Note: the PDK is modified. The flow below ran on ASAP7 with modified .lib files, in which the cells' delays, pin capacitances and power were randomly rescaled. The results are therefore not those of the original ASAP7. The other PDK files (.lef, .gds, wire RC) are unchanged.

`config.mk`:
```
export PLATFORM = asap7
export DESIGN_NAME = bpsk_tx_framer_flat
export DESIGN_NICKNAME = d
export VERILOG_FILES = /design/src/rtl/bpsk_frame_pkg.sv /design/src/rtl/bpsk_tx_framer_if.sv /design/src/rtl/bpsk_tx_framer_bit_timer.sv /design/src/rtl/bpsk_tx_framer.sv /design/src/flat_wrapper.sv
export SDC_FILE = /design/constraint.sdc
export NUM_CORES = 1
export LEC_CHECK = 0
export ABC_CLOCK_PERIOD_IN_PS = 500
export BC_NLDM_LIB_FILES = /design/modified/asap7sc7p5t_AO_RVT_FF_nldm_211120.lib /design/modified/asap7sc7p5t_INVBUF_RVT_FF_nldm_220122.lib /design/modified/asap7sc7p5t_OA_RVT_FF_nldm_211120.lib /design/modified/asap7sc7p5t_SIMPLE_RVT_FF_nldm_211120.lib /design/modified/asap7sc7p5t_SEQ_RVT_FF_nldm_220123.lib
export BUFFER_PORTS_ARGS = -buffer_cell BUFx2_ASAP7_75t_R
export CAP_MARGIN = 15
export CORE_MARGIN = 1
export CORE_UTILIZATION = 42
export CORNER = BC
export DETAILED_ROUTE_END_ITERATION = 16
export SLEW_MARGIN = 20
export SYNTH_ARGS = -nofsm -noshare
export SYNTH_HDL_FRONTEND = slang
export SYNTH_HIERARCHICAL = 1
export SYNTH_MINIMUM_KEEP_SIZE = 0
export SYNTH_SLANG_ARGS = --single-unit
```
`constraint.sdc`:
```
# times in ps, capacitances in fF
create_clock -name clk -period 500 [get_ports clk]
set_input_delay 50 -clock clk [delete_from_list [all_inputs] [get_ports clk]]
set_output_delay 50 -clock clk [all_outputs]
set_load 5 [all_outputs]
```
`src/rtl/bpsk_frame_pkg.sv`:
```
// Shared definitions for the BPSK framer and the matching receive deframer.
package bpsk_frame_pkg;

  typedef enum logic [2:0] {
    ST_IDLE,
    ST_PREAMBLE,
    ST_SYNC,
    ST_LEN,
    ST_PAYLOAD
  } tx_frame_state_t;

  localparam logic [15:0] SYNC_WORD_DEFAULT = 16'hD391;
  localparam int          SYNC_BITS_DEFAULT = 16;
  localparam int          LEN_BITS          = 8;

endpackage

```
`src/rtl/bpsk_tx_framer_if.sv`:
```
// Payload byte stream handshake between a byte source and the framer.
interface bpsk_tx_framer_if;
  logic [7:0] s_data;
  logic       s_valid;
  logic       s_ready;

  modport master (output s_data, output s_valid, input s_ready);
  modport slave  (input s_data, input s_valid, output s_ready);
endinterface

```
`src/rtl/bpsk_tx_framer_bit_timer.sv`:
```
// Free-running bit period counter; bit_tick marks the last clock of each bit.
module bit_timer #(
  parameter int CLKS_PER_BIT = 20
) (
  input  logic clk,
  input  logic rst,
  input  logic en,
  output logic bit_tick
);

  localparam int            CW   = (CLKS_PER_BIT > 1) ? $clog2(CLKS_PER_BIT) : 1;
  localparam logic [CW-1:0] LAST = CW'(CLKS_PER_BIT - 1);

  logic [CW-1:0] cnt;

  // Held at zero while disabled so the first bit of a frame gets a full period.
  always_ff @(posedge clk or posedge rst) begin
    if (rst)                    cnt <= '0;
    else if (!en || cnt == LAST) cnt <= '0;
    else                        cnt <= cnt + 1'b1;
  end

  assign bit_tick = en && (cnt == LAST);

endmodule

```
`src/rtl/bpsk_tx_framer.sv`:
```
// Frame serialiser feeding the BPSK modulator: preamble, sync, length, payload,
// MSB first, one bit per CLKS_PER_BIT clocks with no gaps inside a frame.
module bpsk_tx_framer
  import bpsk_frame_pkg::*;
#(
  parameter int                   CLKS_PER_BIT  = 20,
  parameter int                   PREAMBLE_BITS = 32,
  parameter int                   SYNC_BITS     = SYNC_BITS_DEFAULT,
  parameter logic [SYNC_BITS-1:0] SYNC_WORD     = SYNC_BITS'(SYNC_WORD_DEFAULT)
) (
  input  logic                   clk,
  input  logic                   rst,
  input  logic                   start,
  input  logic [7:0]             len,
  bpsk_tx_framer_if.slave        s,
  output logic                   bit_out,
  output logic                   bit_valid,
  output logic                   busy,
  output logic                   done,
  output logic                   underrun
);

  localparam int SR_W  = (SYNC_BITS > LEN_BITS) ? SYNC_BITS : LEN_BITS;
  localparam int MAXF  = (PREAMBLE_BITS > SR_W) ? PREAMBLE_BITS : SR_W;
  localparam int CNT_W = $clog2(MAXF) + 1;

  tx_frame_state_t state, state_next;
  logic [CNT_W-1:0] bit_cnt, last_idx;
  logic [SR_W-1:0]  sr;
  logic [7:0]       len_q, byte_cnt, acc_cnt, buf_data;
  logic             buf_full, bit_tick, field_end;
  logic             done_set, under_set, load_sync, load_len, pop_buf;

  bit_timer #(.CLKS_PER_BIT(CLKS_PER_BIT)) u_bit_timer (
    .clk      (clk),
    .rst      (rst),
    .en       (state != ST_IDLE),
    .bit_tick (bit_tick)
  );

  always_comb begin
    case (state)
      ST_PREAMBLE: last_idx = CNT_W'(PREAMBLE_BITS - 1);
      ST_SYNC:     last_idx = CNT_W'(SYNC_BITS - 1);
      default:     last_idx = CNT_W'(LEN_BITS - 1);
    endcase
  end

  assign field_end = bit_tick && (bit_cnt == last_idx);
  assign bit_valid = (state != ST_IDLE);
  assign busy      = (state != ST_IDLE);
  // Only registered terms, so an accepted byte lands the cycle after the handshake.
  assign s.s_ready = (state == ST_SYNC || state == ST_LEN || state == ST_PAYLOAD)
                     && !buf_full && (acc_cnt < len_q);

  always_ff @(posedge clk or posedge rst) begin
    if (rst) state <= ST_IDLE;
    else     state <= state_next;
  end

  always_comb begin
    state_next = state;
    done_set   = 1'b0;
    under_set  = 1'b0;
    load_sync  = 1'b0;
    load_len   = 1'b0;
    pop_buf    = 1'b0;
    case (state)
      ST_IDLE:     if (start) state_next = ST_PREAMBLE;
      ST_PREAMBLE: if (field_end) begin state_next = ST_SYNC; load_sync = 1'b1; end
      ST_SYNC:     if (field_end) begin state_next = ST_LEN;  load_len  = 1'b1; end
      ST_LEN, ST_PAYLOAD: begin
        if (field_end) begin
          if ((state == ST_LEN && len_q == 8'd0) ||
              (state == ST_PAYLOAD && byte_cnt == len_q)) begin
            state_next = ST_IDLE;
            done_set   = 1'b1;
          end else if (buf_full) begin
            state_next = ST_PAYLOAD;
            pop_buf    = 1'b1;
          end else begin
            state_next = ST_IDLE;
            under_set  = 1'b1;
          end
        end
      end
      default: state_next = ST_IDLE;
    endcase
  end

  always_ff @(posedge clk or posedge rst) begin
    if (rst) begin
      done     <= 1'b0;
      underrun <= 1'b0;
      bit_out  <= 1'b0;
      bit_cnt  <= '0;
      sr       <= '0;
      len_q    <= '0;
      byte_cnt <= '0;
    end else begin
      done     <= done_set;
      underrun <= under_set;
      if (state == ST_IDLE) begin
        bit_out <= start;
        bit_cnt <= '0;
        if (start) begin
          len_q    <= len;
          byte_cnt <= '0;
        end
      end else if (state_next == ST_IDLE) begin
        bit_out <= 1'b0;
      end else if (load_sync) begin
        sr      <= SR_W'(SYNC_WORD) << (SR_W - SYNC_BITS);
        bit_out <= SYNC_WORD[SYNC_BITS-1];
        bit_cnt <= '0;
      end else if (load_len) begin
        sr      <= SR_W'(len_q) << (SR_W - LEN_BITS);
        bit_out <= len_q[7];
        bit_cnt <= '0;
      end else if (pop_buf) begin
        sr       <= SR_W'(buf_data) << (SR_W - LEN_BITS);
        bit_out  <= buf_data[7];
        bit_cnt  <= '0;
        byte_cnt <= byte_cnt + 8'd1;
      end else if (bit_tick) begin
        bit_cnt <= bit_cnt + 1'b1;
        if (state == ST_PREAMBLE) begin
          bit_out <= ~bit_out;
        end else begin
          sr      <= sr << 1;
          bit_out <= sr[SR_W-2];
        end
      end
    end
  end

  // Holding buffer: pop at a payload byte boundary and fill never coincide,
  // because filling requires it empty and popping requires it full.
  always_ff @(posedge clk or posedge rst) begin
    if (rst) begin
      buf_full <= 1'b0;
      buf_data <= '0;
      acc_cnt  <= '0;
    end else if (state == ST_IDLE) begin
      if (start) begin
        buf_full <= 1'b0;
        acc_cnt  <= '0;
      end
    end else begin
      if (pop_buf) buf_full <= 1'b0;
      if (s.s_valid && s.s_ready) begin
        buf_data <= s.s_data;
        buf_full <= 1'b1;
        acc_cnt  <= acc_cnt + 8'd1;
      end
    end
  end

endmodule
```
`src/flat_wrapper.sv`:
```
// flat-port wrapper written by rule: the top's interface ports become plain ports
module bpsk_tx_framer_flat import bpsk_frame_pkg::*;
#(
  parameter int                   CLKS_PER_BIT  = 20,
  parameter int                   PREAMBLE_BITS = 32,
  parameter int                   SYNC_BITS     = SYNC_BITS_DEFAULT,
  parameter logic [SYNC_BITS-1:0] SYNC_WORD     = SYNC_BITS'(SYNC_WORD_DEFAULT)
)
  (clk, rst, start, len, bit_out, bit_valid, busy, done, underrun, s_s_data, s_s_valid, s_s_ready);
  bpsk_tx_framer_if s_i ();
  input  logic clk;
  input  logic rst;
  input  logic start;
  input  logic [7:0] len;
  output logic bit_out;
  output logic bit_valid;
  output logic busy;
  output logic done;
  output logic underrun;
  input wire logic [$bits(s_i.s_data)-1:0] s_s_data;
  input wire logic [$bits(s_i.s_valid)-1:0] s_s_valid;
  output wire logic [$bits(s_i.s_ready)-1:0] s_s_ready;
  assign s_i.s_data = s_s_data;
  assign s_i.s_valid = s_s_valid;
  assign s_s_ready = s_i.s_ready;
  bpsk_tx_framer #(.CLKS_PER_BIT(CLKS_PER_BIT), .PREAMBLE_BITS(PREAMBLE_BITS), .SYNC_BITS(SYNC_BITS), .SYNC_WORD(SYNC_WORD)) u_core (.clk(clk), .rst(rst), .start(start), .len(len), .s(s_i), .bit_out(bit_out), .bit_valid(bit_valid), .busy(busy), .done(done), .underrun(underrun));
endmodule
```
`asap7_excerpts/config.mk`:
```
# Excerpt of asap7/config.mk
# The design's config.mk overrides what is set with ?=.
export DONT_USE_CELLS          = *x1p*_ASAP7* *xp*_ASAP7*
export DONT_USE_CELLS          += SDF* ICG*
export PLACE_DENSITY ?= 0.60
export MIN_ROUTING_LAYER       ?= M2
export MIN_CLK_ROUTING_LAYER   ?= M4
export MAX_ROUTING_LAYER       ?= M7
```
`asap7_excerpts/tech.lef`:
```
# Excerpt of asap7/lef/asap7_tech_1x_201209.lef
LAYER M2
  TYPE ROUTING ;
  DIRECTION HORIZONTAL ;
  WIDTH 0.018 ;
  PITCH 0.045 0.036 ;
END M2
LAYER M3
  TYPE ROUTING ;
  DIRECTION VERTICAL ;
  PITCH 0.036 ;
  WIDTH 0.018 ;
END M3
LAYER M4
  TYPE ROUTING ;
  DIRECTION HORIZONTAL ;
  PITCH 0.048 ;
  WIDTH 0.024 ;
END M4
LAYER M5
  TYPE ROUTING ;
  DIRECTION VERTICAL ;
  PITCH 0.048 ;
  WIDTH 0.024 ;
END M5
LAYER M6
  TYPE ROUTING ;
  DIRECTION HORIZONTAL ;
  PITCH 0.064 ;
  WIDTH 0.032 ;
END M6
LAYER M7
  TYPE ROUTING ;
  DIRECTION VERTICAL ;
  PITCH 0.064 ;
  WIDTH 0.032 ;
  TYPE ROUTING ;
  DIRECTION VERTICAL ;
END M7
# Excerpt of asap7/lef/asap7sc7p5t_28_R_1x_220121a.lef
SITE asap7sc7p5t
  CLASS CORE ;
  SIZE 0.054 BY 0.270 ;
END asap7sc7p5t
```
`asap7_excerpts/setRC.tcl`:
```
# Excerpt of asap7/setRC.tcl
# Resistance in kohm and capacitance in fF, per um of wire. Final timing uses extracted values instead.
set_layer_rc -layer M2 -resistance 4.62311E-02 -capacitance 1.84542E-01
set_layer_rc -layer M3 -resistance 3.63251E-02 -capacitance 1.53955E-01
set_layer_rc -layer M4 -resistance 2.03083E-02 -capacitance 1.89434E-01
set_layer_rc -layer M5 -resistance 1.93005E-02 -capacitance 1.71593E-01
set_layer_rc -layer M6 -resistance 1.18619E-02 -capacitance 1.76146E-01
set_layer_rc -layer M7 -resistance 1.25311E-02 -capacitance 1.47030E-01
set_wire_rc -signal -resistance 3.23151E-02 -capacitance 1.73323E-01
set_wire_rc -clock -resistance 5.13971E-02 -capacitance 1.44549E-01
```
`asap7_excerpts/modified/cells.lib`:
```
/* modified .lib: these are not the original PDK's values */
/* Excerpt of the modified library that the flow read. Cells: for some kinds of gate, the type with
   the most instances after synthesis (run 1). It also covers part of the worst setup path after
   layout (run 1). Delay tables are given for some arcs of that path, cut to the rows and columns
   near its slews and loads. Where several tables fit an arc's edges, the slowest sets its delay;
   tables that set no delay on this path are left out. Further tables are examples, with their first
   few index points only. Units and nominal conditions, the same in each file, are given once. Other
   cells, attributes and tables are omitted. */
/* /design/modified/asap7sc7p5t_AO_RVT_FF_nldm_211120.lib (modified) */
library (asap7sc7p5t_AO_RVT_FF_nldm_211120) {
  delay_model : table_lookup;
  capacitive_load_unit (1,ff);
  leakage_power_unit : "1pW";
  time_unit : "1ps";
  voltage_unit : "1V";
  nom_voltage : 0.77;
  lu_table_template (delay_template_7x7_x1) {
    variable_1 : input_net_transition;
    variable_2 : total_output_net_capacitance;
  }
  cell (AO21x1_ASAP7_75t_R) {
    area : 0.08748;
    leakage_power () {
      value : 63.1516;
    }
    pin (Y) {
      direction : output;
      function : "(A1 * A2) + (B)";
      max_capacitance : 46.08;
      timing () {
        related_pin : "A1";
        timing_sense : positive_unate;
        timing_type : combinational;
        cell_rise (delay_template_7x7_x1) {
          index_1 ("5, 10, 20");
          index_2 ("0.72, 1.44, 2.88");
          values ( \
            "9.10607, 10.7859, 13.7949", \
            "9.75446, 11.4371, 14.442", \
            "10.828, 12.5414, 15.5783" \
          );
        }
      }
    }
    pin (A1) {
      direction : input;
      capacitance : 0.582808;
      rise_capacitance : 0.582808;
      fall_capacitance : 0.574901;
    }
    pin (A2) {
      direction : input;
      capacitance : 0.596123;
      rise_capacitance : 0.596123;
      fall_capacitance : 0.595961;
    }
    pin (B) {
      direction : input;
      capacitance : 0.596395;
      rise_capacitance : 0.589209;
      fall_capacitance : 0.596395;
    }
  }
}
/* /design/modified/asap7sc7p5t_INVBUF_RVT_FF_nldm_220122.lib (modified) */
library (asap7sc7p5t_INVBUF_RVT_FF_nldm_211120) {
  lu_table_template (delay_template_7x7_x1) {
    variable_1 : input_net_transition;
    variable_2 : total_output_net_capacitance;
  }
  cell (BUFx2_ASAP7_75t_R) {
    area : 0.0729;
    leakage_power () {
      value : 43.4893;
    }
    pin (Y) {
      direction : output;
      function : "A";
      max_capacitance : 92.16;
      timing () {
        related_pin : "A";
        timing_sense : positive_unate;
        timing_type : combinational;
        cell_rise (delay_template_7x7_x1) {
          index_1 ("5, 10, 20");
          index_2 ("1.44, 2.88");
          values ( \
            "14.373, 16.9633", \
            "16.1, 18.6837", \
            "19.1606, 21.7282" \
          );
        }
      }
    }
    pin (A) {
      direction : input;
      capacitance : 0.54819;
      rise_capacitance : 0.54819;
      fall_capacitance : 0.547871;
    }
  }
  cell (INVx1_ASAP7_75t_R) {
    area : 0.04374;
    leakage_power () {
      value : 16.9604;
    }
    pin (Y) {
      direction : output;
      function : "!A";
      max_capacitance : 46.08;
      timing () {
        related_pin : "A";
        timing_sense : negative_unate;
        timing_type : combinational;
        cell_rise (delay_template_7x7_x1) {
          index_1 ("20, 40");
          index_2 ("2.88, 5.76, 11.52");
          values ( \
            "14.7884, 21.7837, 35.6148", \
            "19.7254, 28.1599, 42.2102" \
          );
        }
      }
    }
    pin (A) {
      direction : input;
      capacitance : 0.55381;
      rise_capacitance : 0.553779;
      fall_capacitance : 0.55381;
    }
  }
}
/* /design/modified/asap7sc7p5t_OA_RVT_FF_nldm_211120.lib (modified) */
library (asap7sc7p5t_OA_RVT_FF_nldm_211120) {
  lu_table_template (delay_template_7x7_x1) {
    variable_1 : input_net_transition;
    variable_2 : total_output_net_capacitance;
  }
  power_lut_template (power_template_7x7_x1) {
    variable_1 : input_transition_time;
    variable_2 : total_output_net_capacitance;
  }
  cell (OA211x2_ASAP7_75t_R) {
    area : 0.11664;
    pin (Y) {
      direction : output;
      function : "(A1 * B * C) + (A2 * B * C)";
      max_capacitance : 92.16;
      timing () {
        related_pin : "B";
        timing_sense : positive_unate;
        timing_type : combinational;
        when : "(A1 * !A2 * C)";
        cell_rise (delay_template_7x7_x1) {
          index_1 ("5, 10");
          index_2 ("2.88, 5.76, 11.52, 23.04");
          values ( \
            "16.2299, 19.6213, 25.5312, 36.5603", \
            "16.953, 20.346, 26.2605, 37.2889" \
          );
        }
      }
    }
    pin (A1) {
      direction : input;
      capacitance : 0.38964;
      rise_capacitance : 0.38638;
      fall_capacitance : 0.38964;
    }
    pin (A2) {
      direction : input;
      capacitance : 0.410702;
      rise_capacitance : 0.410448;
      fall_capacitance : 0.410702;
    }
    pin (B) {
      direction : input;
      capacitance : 0.314652;
      rise_capacitance : 0.314652;
      fall_capacitance : 0.30981;
    }
    pin (C) {
      direction : input;
      capacitance : 0.322028;
      rise_capacitance : 0.322028;
      fall_capacitance : 0.316182;
    }
  }
  cell (OA21x2_ASAP7_75t_R) {
    area : 0.10206;
    leakage_power () {
      value : 89.9787;
    }
    pin (Y) {
      direction : output;
      function : "(A1 * B) + (A2 * B)";
      max_capacitance : 92.16;
      internal_power () {
        related_pin : "B";
        when : "(!A1 * A2)";
        rise_power (power_template_7x7_x1) {
          index_1 ("5, 10, 20");
          index_2 ("1.44, 2.88");
          values ( \
            "0.172458, 0.180439", \
            "0.167772, 0.175223", \
            "0.163994, 0.169326" \
          );
        }
      }
    }
    pin (A1) {
      direction : input;
      capacitance : 0.445217;
      rise_capacitance : 0.439286;
      fall_capacitance : 0.445217;
    }
    pin (A2) {
      direction : input;
      capacitance : 0.466913;
      rise_capacitance : 0.466913;
      fall_capacitance : 0.466863;
    }
    pin (B) {
      direction : input;
      capacitance : 0.458151;
      rise_capacitance : 0.458151;
      fall_capacitance : 0.453061;
    }
  }
}
/* /design/modified/asap7sc7p5t_SIMPLE_RVT_FF_nldm_211120.lib (modified) */
library (asap7sc7p5t_SIMPLE_RVT_FF_nldm_250407) {
  lu_table_template (delay_template_7x7) {
    variable_1 : input_net_transition;
    variable_2 : total_output_net_capacitance;
  }
  power_lut_template (power_template_7x7) {
    variable_1 : input_transition_time;
    variable_2 : total_output_net_capacitance;
  }
  cell (AND2x2_ASAP7_75t_R) {
    area : 0.08748;
    cell_leakage_power : 34.728;
    leakage_power () {
      value : 34.728;
    }
    pin (Y) {
      direction : output;
      function : "(A * B)";
      max_capacitance : 92.16;
      internal_power () {
        related_pin : "B";
        rise_power (power_template_7x7) {
          index_1 ("5, 10");
          index_2 ("1.44, 2.88, 5.76");
          values ( \
            "0.519727, 0.537082, 0.553787", \
            "0.511868, 0.527038, 0.545433" \
          );
        }
      }
    }
    pin (A) {
      direction : input;
      capacitance : 0.378903;
      rise_capacitance : 0.378903;
      fall_capacitance : 0.371338;
    }
    pin (B) {
      direction : input;
      capacitance : 0.386597;
      rise_capacitance : 0.386013;
      fall_capacitance : 0.386597;
    }
  }
  cell (AND3x1_ASAP7_75t_R) {
    area : 0.08748;
    pin (Y) {
      direction : output;
      function : "(A * B * C)";
      max_capacitance : 46.08;
      timing () {
        related_pin : "C";
        timing_sense : positive_unate;
        timing_type : combinational;
        cell_fall (delay_template_7x7) {
          index_1 ("40, 80");
          index_2 ("2.88, 5.76, 11.52");
          values ( \
            "20.8116, 26.3538, 37.2111", \
            "25.4525, 31.0045, 41.8739" \
          );
        }
      }
    }
    pin (A) {
      direction : input;
      capacitance : 0.437726;
      rise_capacitance : 0.437123;
      fall_capacitance : 0.437726;
    }
    pin (B) {
      direction : input;
      capacitance : 0.410339;
      rise_capacitance : 0.410339;
      fall_capacitance : 0.402855;
    }
    pin (C) {
      direction : input;
      capacitance : 0.432429;
      rise_capacitance : 0.432429;
      fall_capacitance : 0.42443;
    }
  }
  cell (NAND2x1_ASAP7_75t_R) {
    area : 0.08748;
    cell_leakage_power : 43.0835;
    leakage_power () {
      value : 43.0835;
    }
    pin (Y) {
      direction : output;
      function : "(!A) + (!B)";
      max_capacitance : 46.08;
    }
    pin (A) {
      direction : input;
      capacitance : 1.01424;
      rise_capacitance : 1.01424;
      fall_capacitance : 0.982591;
    }
    pin (B) {
      direction : input;
      capacitance : 1.01572;
      rise_capacitance : 1.0142;
      fall_capacitance : 1.01572;
    }
  }
  cell (NAND2x2_ASAP7_75t_R) {
    area : 0.1458;
    pin (Y) {
      direction : output;
      function : "(!A) + (!B)";
      max_capacitance : 92.16;
      timing () {
        related_pin : "A";
        timing_sense : negative_unate;
        timing_type : combinational;
        cell_fall (delay_template_7x7) {
          index_1 ("10, 20, 40");
          index_2 ("5.76, 11.52");
          values ( \
            "10.2674, 15.6797", \
            "11.8869, 17.507", \
            "14.1987, 20.6145" \
          );
        }
      }
    }
    pin (A) {
      direction : input;
      capacitance : 1.97314;
      rise_capacitance : 1.97314;
      fall_capacitance : 1.91402;
    }
    pin (B) {
      direction : input;
      capacitance : 2.08845;
      rise_capacitance : 2.08487;
      fall_capacitance : 2.08845;
    }
  }
  cell (NOR2x1_ASAP7_75t_R) {
    area : 0.08748;
    cell_leakage_power : 36.2396;
    leakage_power () {
      value : 36.2396;
    }
    pin (Y) {
      direction : output;
      function : "(!A * !B)";
      max_capacitance : 46.08;
      timing () {
        related_pin : "A";
        timing_sense : negative_unate;
        timing_type : combinational;
        cell_rise (delay_template_7x7) {
          index_1 ("5, 10");
          index_2 ("0.72, 1.44");
          values ( \
            "8.78647, 11.2328", \
            "10.3647, 12.8891" \
          );
        }
      }
    }
    pin (A) {
      direction : input;
      capacitance : 0.860658;
      rise_capacitance : 0.831673;
      fall_capacitance : 0.860658;
    }
    pin (B) {
      direction : input;
      capacitance : 0.87231;
      rise_capacitance : 0.87231;
      fall_capacitance : 0.870762;
    }
  }
  cell (OR2x2_ASAP7_75t_R) {
    area : 0.08748;
    cell_leakage_power : 42.7196;
    leakage_power () {
      value : 42.7196;
    }
    pin (Y) {
      direction : output;
      function : "(A) + (B)";
      max_capacitance : 92.16;
    }
    pin (A) {
      direction : input;
      capacitance : 0.539672;
      rise_capacitance : 0.52782;
      fall_capacitance : 0.539672;
    }
    pin (B) {
      direction : input;
      capacitance : 0.537719;
      rise_capacitance : 0.537719;
      fall_capacitance : 0.537183;
    }
  }
  cell (OR5x1_ASAP7_75t_R) {
    area : 0.11664;
    pin (Y) {
      direction : output;
      function : "(A) + (B) + (C) + (D) + (E)";
      max_capacitance : 46.08;
      timing () {
        related_pin : "E";
        timing_sense : positive_unate;
        timing_type : combinational;
        cell_fall (delay_template_7x7) {
          index_1 ("10, 20, 40");
          index_2 ("0.72, 1.44");
          values ( \
            "27.1689, 29.8293", \
            "28.3906, 31.0531", \
            "30.3878, 33.0628" \
          );
        }
      }
    }
    pin (A) {
      direction : input;
      capacitance : 0.5333;
      rise_capacitance : 0.5333;
      fall_capacitance : 0.53151;
    }
    pin (B) {
      direction : input;
      capacitance : 0.491129;
      rise_capacitance : 0.480419;
      fall_capacitance : 0.491129;
    }
    pin (C) {
      direction : input;
      capacitance : 0.489246;
      rise_capacitance : 0.478015;
      fall_capacitance : 0.489246;
    }
    pin (D) {
      direction : input;
      capacitance : 0.489627;
      rise_capacitance : 0.477525;
      fall_capacitance : 0.489627;
    }
    pin (E) {
      direction : input;
      capacitance : 0.52795;
      rise_capacitance : 0.515077;
      fall_capacitance : 0.52795;
    }
  }
  cell (TIEHIx1_ASAP7_75t_R) {
    area : 0.04374;
    cell_leakage_power : 0.441071;
    leakage_power () {
      value : 0.441071;
    }
    pin (H) {
      direction : output;
      function : "1";
    }
  }
  cell (XOR2x2_ASAP7_75t_R) {
    area : 0.16038;
    cell_leakage_power : 67.8196;
    leakage_power () {
      value : 67.8196;
    }
    pin (Y) {
      direction : output;
      function : "(A * !B) + (!A * B)";
      max_capacitance : 92.16;
      timing () {
        related_pin : "B";
        timing_sense : non_unate;
        timing_type : combinational;
        cell_rise (delay_template_7x7) {
          index_1 ("10, 20, 40");
          index_2 ("1.44, 2.88");
          values ( \
            "34.5333, 38.1042", \
            "38.5591, 42.127", \
            "44.5823, 48.1342" \
          );
        }
      }
    }
    pin (A) {
      direction : input;
      capacitance : 0.816577;
      rise_capacitance : 0.75335;
      fall_capacitance : 0.816577;
    }
    pin (B) {
      direction : input;
      capacitance : 0.887027;
      rise_capacitance : 0.887027;
      fall_capacitance : 0.881664;
    }
  }
}
/* /design/modified/asap7sc7p5t_SEQ_RVT_FF_nldm_220123.lib (modified) */
library (asap7sc7p5t_SEQ_RVT_FF_nldm_220123) {
  lu_table_template (delay_template_7x7) {
    variable_1 : input_net_transition;
    variable_2 : total_output_net_capacitance;
  }
  power_lut_template (passive_power_template_7x1) {
    variable_1 : input_transition_time;
  }
  cell (DFFASRHQNx1_ASAP7_75t_R) {
    area : 0.37908;
    leakage_power () {
      value : 81.9885;
    }
    pin (QN) {
      direction : output;
      function : "IQN";
      max_capacitance : 46.08;
      timing () {
        related_pin : "CLK";
        timing_sense : non_unate;
        timing_type : rising_edge;
        cell_fall (delay_template_7x7) {
          index_1 ("10, 20");
          index_2 ("2.88, 5.76, 11.52");
          values ( \
            "52.1581, 62.5589, 79.3369", \
            "55.187, 65.5884, 82.3635" \
          );
        }
      }
    }
    pin (CLK) {
      direction : input;
      capacitance : 0.447805;
      rise_capacitance : 0.447805;
      fall_capacitance : 0.447633;
      internal_power () {
        when : "(!D * !RESETN * !SETN * !QN)";
        rise_power (passive_power_template_7x1) {
          index_1 ("5, 10");
          values ( \
            "0.30774, 0.303287" \
          );
        }
      }
    }
    pin (D) {
      direction : input;
      capacitance : 0.554852;
      rise_capacitance : 0.554852;
      fall_capacitance : 0.552255;
    }
    pin (RESETN) {
      direction : input;
      capacitance : 0.714589;
      rise_capacitance : 0.714589;
      fall_capacitance : 0.71227;
    }
    pin (SETN) {
      direction : input;
      capacitance : 1.03637;
      rise_capacitance : 1.03428;
      fall_capacitance : 1.03637;
    }
    ff (IQN,IQNN) {
      clear : "!SETN";
      clocked_on : "CLK";
      next_state : "!D";
      preset : "!RESETN";
    }
  }
}
```
# results with the modified .lib
**Cells and area after synthesis (run 1), for the excerpt's cell types**

Cells by type:

| cell | number | total area (sq um) |
|---|---|---|
| DFFASRHQNx1 | 65 | 24.640 |
| INVx1 | 34 | 1.487 |
| OA21x2 | 33 | 3.368 |
| AND2x2 | 28 | 2.449 |
| NAND2x1 | 18 | 1.575 |
| BUFx2 | 18 | 1.312 |
| OA211x2 | 15 | 1.750 |
| AND3x1 | 15 | 1.312 |
| OR2x2 | 15 | 1.312 |
| AO21x1 | 11 | 0.962 |
| XOR2x2 | 10 | 1.604 |
| NOR2x1 | 9 | 0.787 |
| OR5x1 | 2 | 0.233 |
| TIEHIx1 | 2 | 0.087 |
| NAND2x2 | 1 | 0.146 |
| other types (25) | 99 | 12.276 |
| total | 375 | 55.302 |

**Cell delays on the worst setup path of the routed design (run 1)**

With extracted wires. A load is pins plus wire; the timer also models wire resistance, so a delay can differ from the table's value at that load.

- Kind: register -> register
- Clock arrival at the launching flip-flop: 50.4 ps

Arcs:

| cell | pins | transitions | wire delay to the input (ps) | input transition (ps) | output load (fF) | cell delay (ps) |
|---|---|---|---|---|---|---|
| DFFASRHQNx1 | CLK -> QN | rise -> fall | 0.0 | 15.9 | 8.22 | 71.2 |
| AND3x1 | C -> Y | fall -> fall | 0.8 | 58.9 | 4.48 | 26.0 |
| INVx1 | A -> Y | fall -> rise | 0.3 | 21.1 | 8.84 | 28.8 |
| AND5x1 | C -> Y | rise -> rise | 1.4 | 53.5 | 3.00 | 33.1 |
| AND4x1 | D -> Y | rise -> rise | 0.4 | 21.0 | 1.60 | 21.6 |
| AND2x2 | B -> Y | rise -> rise | 0.1 | 13.3 | 1.19 | 13.3 |
| OA211x2 | B -> Y | rise -> rise | 0.1 | 6.8 | 7.02 | 20.9 |
| NAND2x2 | A -> Y | rise -> fall | 0.6 | 19.7 | 10.97 | 15.3 |
| OR5x1 | E -> Y | fall -> fall | 3.5 | 32.3 | 0.91 | 30.3 |
| XOR2x2 | B -> Y | fall -> rise | 0.0 | 10.8 | 0.40 | 32.3 |
| AND2x2 | B -> Y | rise -> rise | 0.0 | 8.4 | 0.71 | 11.6 |

- Arrival: 361.8 ps
- Required time: 537.1 ps
- Slack: 175.4 ps

# results with the modified .lib
==> results.cfg, run 1 <==
[status]
status = completed

[clock_tree]
post_cts.repair.setup_buffers = 0
ctsHoldBuffers = 1
cts-root-buf = BUFx4
cts_buffers = 9
ctsResizeCount = 0
insertion_delay_ps = 51
path_clk_slew_ps = 16
cts_buffer_depth = 2
cts_tree = built
cts.sinks = 65
cts_max_level = 3

[final_layout]
n_antenna_cell = 0
synthToLayoutAreaGrowth_pct = 11.4
layout.nets = 469
n_fill_cell = 707
drive_gt1_share_pct = 34.3
multi_input_area_um2 = 26.6
final_area_um2 = 61.6
fin_cells = 536
regArea_um2 = 24.6

[floorplanning]
die_x_um = 13.5
ios = 26
die_height_um = 13.5
rows = 42
initial_utilization_pct = 42.6
fp.coreArea_um2 = 130
dieArea_um2 = 182

[worst_setup_path]
r2r-end = u_core/byte_cnt[4]
reg2reg_depth = 10
startpoint_type = register
critPathArrivalTime_ps = 362
r2r-start = u_core/state[2]
cp-end-kind = register
worstSetupPathType = reg -> reg
r2r_setup_slack_ps = 175
critical_path_peak_fanout = 15
cp_data_required_time_ps = 537

[synthesis]
synth_most_common_cell = DFFASRHQNx1
avgSynthCellArea_um2 = 0.147
synthFlopType = DFFASRHQNx1
synthTopCellsByArea = DFFASRHQNx1 45%, OA21x2 6.1%, AND2x2 4.4%
ys_ff_latch = 65
synth_commonest_cells = 65 x DFFASRHQNx1, 34 x INVx1, 33 x OA21x2
yosysTopAreaCellShare_pct = 44.6
synth_area_um2 = 55.3
synthDistinctLibCells = 40
synth_cells = 375
ys_seq_area_share_pct = 44.6
synth_warnings = 34
synth_area_leader_cell = DFFASRHQNx1
ys_async_sr_fraction_pct = 100

[power]
p_per_area_mw_per_mm2 = 6230
p_comb_share_pct = 24.5
pwr-share-seq_pct = 45.8
power_switching_uw = 127
p_total_uw = 383
p_leak_uw = 0.0180
clockPowerShare_pct = 29.7
swShare_pct = 33.1
vdd_ir_drop_max_mv = 1.84
power.internal_uw = 257

[placement]
dp_hpwl_um = 737
gp_congestion = 0.552
place_inst = 521
dpl-instance-area_um2 = 60.0
port_buffers = 25
dp_slack_ps = 182

[job]
cap_violations = 0

[min_path]
whs_path_depth = 2
worstHoldStart = s_s_data[5]
min_to = u_core/buf_data[5]
hp-class = in -> reg

[route]
num_vias = 3613
drt-pass1-iter-count = 3
totalWireLength_um = 1040
drt_iter0_drc = 89
postRouteAntennaNets = 0
routed_via_density = 6.74
drc_errors = 0
wl_per_cell_um = 1.94

[timing]
finalWorstSetupSlack_ps = 175
rsz0062_at_grt = no
maxSlewHeadroom_pct = 35.0
fin_setup_tns_ps = 0
period_share_pct = 64.9
drv_slew = 0
fmax_mhz = 3080
worst_pin_slew_ps = 208
post-route-min-period_ps = 325
finClkSkew_ps = 3.42
finalSetupViolations = 0
hold_violations = 0

[global_route]
grt_max_degree = 40
grt_pass1_vias = 3323
grt_overflow = 0
grt_pass1_wl_um = 1660
grt_use_total_pct = 7.33
==> state kept, by name, summed over array words and instances, names as in the netlist, 3 cells and up <==
name,count
u_core/sr,15
u_core/acc_cnt,8
u_core/buf_data,8
u_core/byte_cnt,8
u_core/len_q,8
u_core/bit_cnt,6
u_core/u_bit_timer/cnt,5
u_core/state,3
==> layout by cell type (no fill, tap or decap), types with 9 or more instances in the layout <==
master / count
AND2x2: 28
AND3x1: 15
AO21x1: 11
BUFx2: 29
BUFx4: 9
DFFASRHQNx1: 65
INVx1: 34
NAND2x1: 18
NOR2x1: 9
OA211x2: 15
OA21x2: 33
OAI21x1: 16
OR2x2: 15
OR3x1: 12
TIEHIx1: 65
XOR2x2: 10
==> metal layers <==
layer / track usage [%] / vias up / wire length [µm]
M3: 13.7 / 151 / 489
M5: 2.63 / 0 / 28
M1: - / 1355 / -
M2: 17.7 / 2079 / 443
M6: 0 / 0 / 0
M4: 2.16 / 28 / 79
M7: 0 / - / 0
==> area by class of cell <==
cell class	instances	share of cell area [%]
multi-input combinational	246	43.3
sequential	65	40.0
timing repair buffer	27	3.22
tie	65	4.62
inverter	35	2.51
tap	84	3.98
clock buffer	14	2.41
==> through the flow <==
| stage | utilization (%) | hold slack [ps] |
|---|---|---|
| 3_5_place_dp | 46.2 | 36.1 |
| 2_1_floorplan | - | 34.3 |
| 4_1_cts | 47.4 | 5.32 |
| 3_3_place_gp | 46.2 | 35.5 |
| 6_report | 47.4 | 7.49 |
| 5_1_grt | 47.4 | 3.19 |
==> how the worst max path moves through the flow <==
stage / startpoint / end / slack (ps) / cells after the start
after floorplan: u_core/state[2] / u_core/bit_cnt[5] / 146 / 16
after global placement: u_core/state[2] / u_core/byte_cnt[4] / 187 / 10
after detailed placement: u_core/state[2] / u_core/byte_cnt[7] / 182 / 10
after CTS: u_core/state[2] / u_core/byte_cnt[4] / 180 / 10
after global routing: u_core/state[2] / u_core/byte_cnt[7] / 167 / 10
final: u_core/state[2] / u_core/byte_cnt[4] / 175 / 10
==> power by group through the flow <==
| stage | registers [µW] | clock network, µW | logic (µW) |
|---|---|---|---|
| 2_1_floorplan | 174 | 0 | 85.6 |
| 3_3_place_gp | 179 | 0 | 93.5 |
| 3_5_place_dp | 179 | 0 | 93.7 |
| 4_1_cts | 176 | 116 | 94.2 |
| 5_1_grt | 177 | 122 | 99.0 |
| 6_report | 176 | 114 | 93.8 |
==> critical path, cell delays in order, from the launching register on <==
cell and delay [ps]:
DFFASRHQNx1 71, AND3x1 26, INVx1 29, AND5x1 33, AND4x1 22, AND2x2 13
OA211x2 21, NAND2x2 15, OR5x1 30, XOR2x2 32, AND2x2 12
==> logic make-up (layout without fill, tap and decap cells) <==
| kind of cell | count (synthesis) | after routing | share of synthesized area (%) |
|---|---|---|---|
| simple gates | 121 | 121 | 20.5 |
| other cells | 2 | 65 | 0.158 |
| compound gates | 105 | 105 | 21.6 |
| flops | 65 | 65 | 44.6 |
| xor+xnor | 20 | 20 | 6.01 |
| buf+inv | 62 | 76 | 7.12 |
Note: power is estimated with default switching activity, not from simulation.
==> run 2: changes to the inputs <==
- ABC_AREA: default -> 1
- ABC_CLOCK_PERIOD_IN_PS: 500 -> 330
- clock period: 500 -> 330 ps (I/O delays scaled with it)
# results with the modified .lib
==> run 2 against run 1 <==
Net effect: utilization rose by 1.4 points; fmax rose by 16%; via count increased by 25%; clock-buffer cell count decreased by 2; combinational power down 77%; first-iteration DRC count decreased by 21%; final area increased by 18%; area after synthesis increased by 15%; synthesized cell count up 27%; critical path type unchanged; critical endpoint is now u_core/sr[1]; largest cell class unchanged.
==> results.cfg, run 2 <==
[final_layout]
multi_input_area_um2 = 33.6
largest_reg_flops = 15
n_antenna_cell = 0
drive_gt1_share_pct = 19.5
regMostFlops = u_core/sr
layout.nets = 600
fin_util_pct = 48.9
regArea_um2 = 24.6
n_fill_cell = 820
synthToLayoutAreaGrowth_pct = 14.6
layout_common_cells = 65 x DFFASRHQNx1, 65 x TIEHIx1, 63 x INVx1

[synthesis]
avgSynthCellArea_um2 = 0.133
synth_area_leader_cell = DFFASRHQNx1
synth_warnings = 34
synthTopCellsByArea = DFFASRHQNx1 39%, OAI21x1 10%, AO21x1 8.3%
ys_async_sr_fraction_pct = 100
synth_cells = 478
synth_most_common_cell = DFFASRHQNx1
synth_area_um2 = 63.5
ys_seq_area_share_pct = 38.8
ys_ff_latch = 65
synthFlopType = DFFASRHQNx1
yosysTopAreaCellShare_pct = 38.8
synth_commonest_cells = 65 x DFFASRHQNx1, 63 x INVx1, 60 x AO21x1
synthDistinctLibCells = 33

[route]
wl_per_cell_um = 1.90
highest_layer = M5
postRouteAntennaNets = 0
wl_m3_um = 633
m4WireLength_um = 92
m2Wirelength_um = 529
totalWireLength_um = 1280
drt_iter0_drc = 70
routed_via_density = 6.70
drc_errors = 0
drt-pass1-iter-count = 4
num_vias = 4523

[placement]
dp_slack_ps = 52.2
dp_hpwl_um = 951
gp_congestion = 0.536
port_buffers = 25

[min_path]
hp-class = in -> reg

[global_route]
grt_pass1_vias = 4281
grt_overflow = 0
grt_max_degree = 61
grt_pass1_wl_um = 2100
grt_use_total_pct = 8.02

[floorplanning]
rows = 45
initial_utilization_pct = 42.7
ios = 26
die_height_um = 14.3
die_x_um = 14.3
fp.coreArea_um2 = 149
dieArea_um2 = 204

[worst_setup_path]
critical_path_peak_fanout = 14
worstSetupPathType = reg -> reg
cp_data_required_time_ps = 368
startpoint_type = register
critPathArrivalTime_ps = 318
cp-end-kind = register

[power]
p_leak_uw = 0.0253
p_per_area_mw_per_mm2 = 5810
pwr-share-seq_pct = 42.5
vdd_ir_drop_max_mv = 2.10
power.internal_uw = 295
swShare_pct = 30.1
p_comb_share_pct = 5.0
clockPowerShare_pct = 52.5
power_switching_uw = 127

[clock_tree]
post_cts.repair.setup_buffers = 0
cts_tree = built
cts_max_level = 3
ctsHoldBuffers = 22
ctsResizeCount = 0
cts_buffers = 9
cts-root-buf = BUFx4
cts.sinks = 65
path_clk_slew_ps = 18
cts_buffer_depth = 2
insertion_delay_ps = 53

[timing]
finalSetupViolations = 0
post-route-min-period_ps = 281
drv_slew = 0
finClkSkew_ps = 3.35
worst_pin_slew_ps = 149
fin_setup_tns_ps = 0
fmax_mhz = 3560
rsz0062_at_grt = no
hold_violations = 0
finalWorstSetupSlack_ps = 49.1
maxSlewHeadroom_pct = 53.5
period_share_pct = 85.1

[job]
cap_violations = 0

[status]
status = completed
[run 2: power by group through the flow]
stage               registers (µW)  clock network [µW]  logic [µW]
floorplan                      186                   0        10.4
global placement               185                   0        16.3
detailed placement             185                   0        16.5
CTS                            180                 223        21.2
global route                   180                 234        23.1
finish                         180                 222        21.2
[run 2: worst paths after layout]
path	startpoint	endpoint	slack, ps	cells past startpoint
max reg2reg	u_core/state[2]	u_core/sr[1]	49	13
max	u_core/state[2]	u_core/sr[1]	49	13
max in group asynchronous	rst	u_core/buf_data[3]	263	4
min	start	u_core/len_q[1]	5	3
min reg2reg	u_core/bit_cnt[2]	u_core/bit_cnt[2]	40	1
min in group asynchronous	rst	u_core/u_bit_timer/cnt[0]	6	4
[run 2: worst max-delay path, cell delays in order, from the launching register on]
cell,delay [ps]
DFFASRHQNx1,66
AND3x1,18
INVx1,7
AND3x1,15
AND2x2,13
NAND3x1,8
AOI21x1,9
OAI21x1,14
OAI21x1,11
NOR2x2,14
AOI21x1,26
BUFx6f,27
NAND2x2,20
OAI21x1,11
[run 2: kinds of logic (layout without fill, tap and decap cells)]
kind of cell | after synthesis | count (layout) | share of synthesized area (%)
buffers and inverters | 93 | 137 | 8.17
xor gates and xnor gates | 8 | 8 | 2.02
AOI/OAI and AO/OA | 169 | 169 | 29.4
other | 2 | 65 | 0.138
and+or+nand+nor | 141 | 141 | 21.5
DFF | 65 | 65 | 38.8
[run 2: layout make-up]
cell class	count	share of cell area, %
clock buffers	12	2.22
clock inverters	4	0.521
multi-input cells	318	46.2
well taps	90	3.60
flip-flops and latches	65	33.8
tie cells	65	3.90
inverters	67	4.12
repair buffers	54	5.63
[run 2: routing by layer]
metal  up-vias  track usage (%)
M7           -                0
M6           0                0
M1        1744                -
M4          29             2.01
M2        2550             19.0
M3         200             15.8
M5           0             2.37
[run 2: stage by stage]
stage	instance area (µm²)	hold WS, ps	total power (µW)	cells
after detailed placement	69.2	39.8	202	637
after floorplan	66.3	27.4	196	541
after global routing	72.8	1.08	437	675
final	72.8	4.52	423	675
after global placement	69.1	38.5	202	636
after CTS	72.8	2.97	424	675
==> run 3: changes to the inputs <==
- ABC_AREA: 1 -> default
# results with the modified .lib
==> run 3 against run 2 <==
Net effect: non-clock buffer count fell by 3; hold slack got worse by 2.2 ps; clock skew rose by 0.14 ps; die area fell by 11%; critical path depth fell by 3; sequential power rose by 47%; sequential share of layout area rose by 4.8 points; register-to-register slack barely moved; critical path type unchanged; largest cell class unchanged; largest power group is now sequential cells; highest routed layer unchanged.
==> results.cfg, run 3 (synthesis gave the netlist of run 1 again) <==
[floorplanning]
ios = 26
fp.coreArea_um2 = 130
die_x_um = 13.5
dieArea_um2 = 182
rows = 42
die_height_um = 13.5
initial_utilization_pct = 42.6

[timing]
worst_pin_slew_ps = 121
post-route-min-period_ps = 280
fin_setup_tns_ps = 0
fmax_mhz = 3580
drv_slew = 0
whs_ps = 2.36
hold_violations = 0
finalSetupViolations = 0
rsz0062_at_grt = no
finClkSkew_ps = 3.48
maxSlewHeadroom_pct = 62.2
period_share_pct = 84.7

[worst_setup_path]
cp_num_buf_inv = 1
worstSetupPathType = reg -> reg
cp_data_required_time_ps = 368
cp_cell_sequence = AND3x1, INVx4, AND5x1, AND4x1, AND2x2, OA211x2, NAND2x2, OR5x1, XOR2x2, AND2x2
startpoint_type = register
crit_path_top_delay_cell = DFFASRHQNx1
critPathArrivalTime_ps = 317
critical_path_peak_fanout = 15
critical-path-max-stage-delay_ps = 47
cpMostUsedCell = AND2x2
cp-end-kind = register
critical-path-top-delay-family = simple AND/OR/NAND/NOR gates

[placement]
gp_congestion = 0.552
dp_hpwl_um = 741
port_buffers = 25

[route]
drt-pass1-iter-count = 3
postRouteAntennaNets = 0
drc_errors = 0
num_vias = 3746
drt_iter0_drc = 98
totalWireLength_um = 1040
routed_via_density = 6.68
wl_per_cell_um = 1.85

[clock_tree]
insertion_delay_ps = 52
cts-root-buf = BUFx4
cts_max_level = 3
cts.sinks = 65
cts_tree = built
cts_buffer_depth = 2
path_clk_slew_ps = 18
cts_buffers = 9

[global_route]
grt_max_degree = 43
grt_pass1_wl_um = 1720
grt_pass1_vias = 3517
grt_overflow = 0
grt_use_total_pct = 7.46

[final_layout]
drive_gt1_share_pct = 37.9
regMostFlops = u_core/sr
n_antenna_cell = 0
largest_reg_flops = 15
layout_common_cells = 65 x DFFASRHQNx1, 65 x TIEHIx1, 47 x BUFx2
multi_input_area_um2 = 26.6
regArea_um2 = 24.6
synthToLayoutAreaGrowth_pct = 15.3
n_fill_cell = 656
layout.nets = 493

[job]
cap_violations = 0

[power]
vdd_ir_drop_max_mv = 3.38
p_per_area_mw_per_mm2 = 9660
p_leak_uw = 0.0189

[min_path]
hp-class = in -> reg

[status]
status = completed
[run 3: worst reg2reg max path: stages (launching register included)]
cell         delay, ps
DFFASRHQNx1         47
AND3x1              23
INVx4               15
AND5x1              31
AND4x1              22
AND2x2              13
OA211x2             21
NAND2x2             16
OR5x1               34
XOR2x2              33
AND2x2              11
[run 3: path summary, 6_finish.rpt]
path                       slack [ps]             from                   endpoint  cells past startpoint
max in group asynchronous         224              rst                u_core/done                      4
max reg2reg                        50  u_core/state[2]         u_core/byte_cnt[7]                     10
min in group asynchronous           6              rst  u_core/u_bit_timer/cnt[3]                      4
min                                 2      s_s_data[0]         u_core/buf_data[0]                      3
min reg2reg                        37    u_core/sr[13]              u_core/sr[13]                      1
max                                50  u_core/state[2]         u_core/byte_cnt[7]                     10
[run 3: metrics by stage]
stage / power, µW / utilization, % / setup slack, ps / cells / area [µm²]
after CTS: 619 / 48.9 / 54.4 / 558 / 63.5
after detailed placement: 414 / 46.5 / 57.6 / 524 / 60.3
after global placement: 413 / 46.5 / 61.9 / 524 / 60.3
after global routing: 639 / 49.1 / 41.9 / 561 / 63.8
final: 616 / 49.1 / 50.4 / 561 / 63.8
after floorplan: 393 / - / 3.95 / 438 / 58.1
[run 3: final cells by class]
class | count | area share, %
Tie cell | 65 | 4.46
Sequential cell | 65 | 38.6
Tap cell | 84 | 3.84
Clock buffer | 12 | 2.45
Timing Repair Buffer | 51 | 5.92
Clock inverter | 3 | 0.412
Multi-Input combinational cell | 246 | 41.8
Inverter | 35 | 2.49
[run 3: repair_timing]
item | CTS | global route
setup buffers | 0 | 0
gates resized for setup | 0 | 0
hold buffers | 19 | 3
endpoints found under the hold margin | 22 | 3
[run 3: layer usage]
metal	up-vias	GRT usage, %	routed length [µm]
M2	2143	17.5	425
M4	31	2.30	69
M7	-	0	0
M6	0	0	0
M3	168	14.5	520
M1	1404	-	-
M5	0	2.33	20
[run 3: report_power, final]
| group | switching (µW) | leakage (µW) | internal (µW) |
|---|---|---|---|
| combinational | 71.3 | 0.0150 | 76.9 |
| sequential | 30.4 | 0.00313 | 233 |
| clock | 103 | 0.000749 | 100 |
| total | 205 | 0.0189 | 411 |
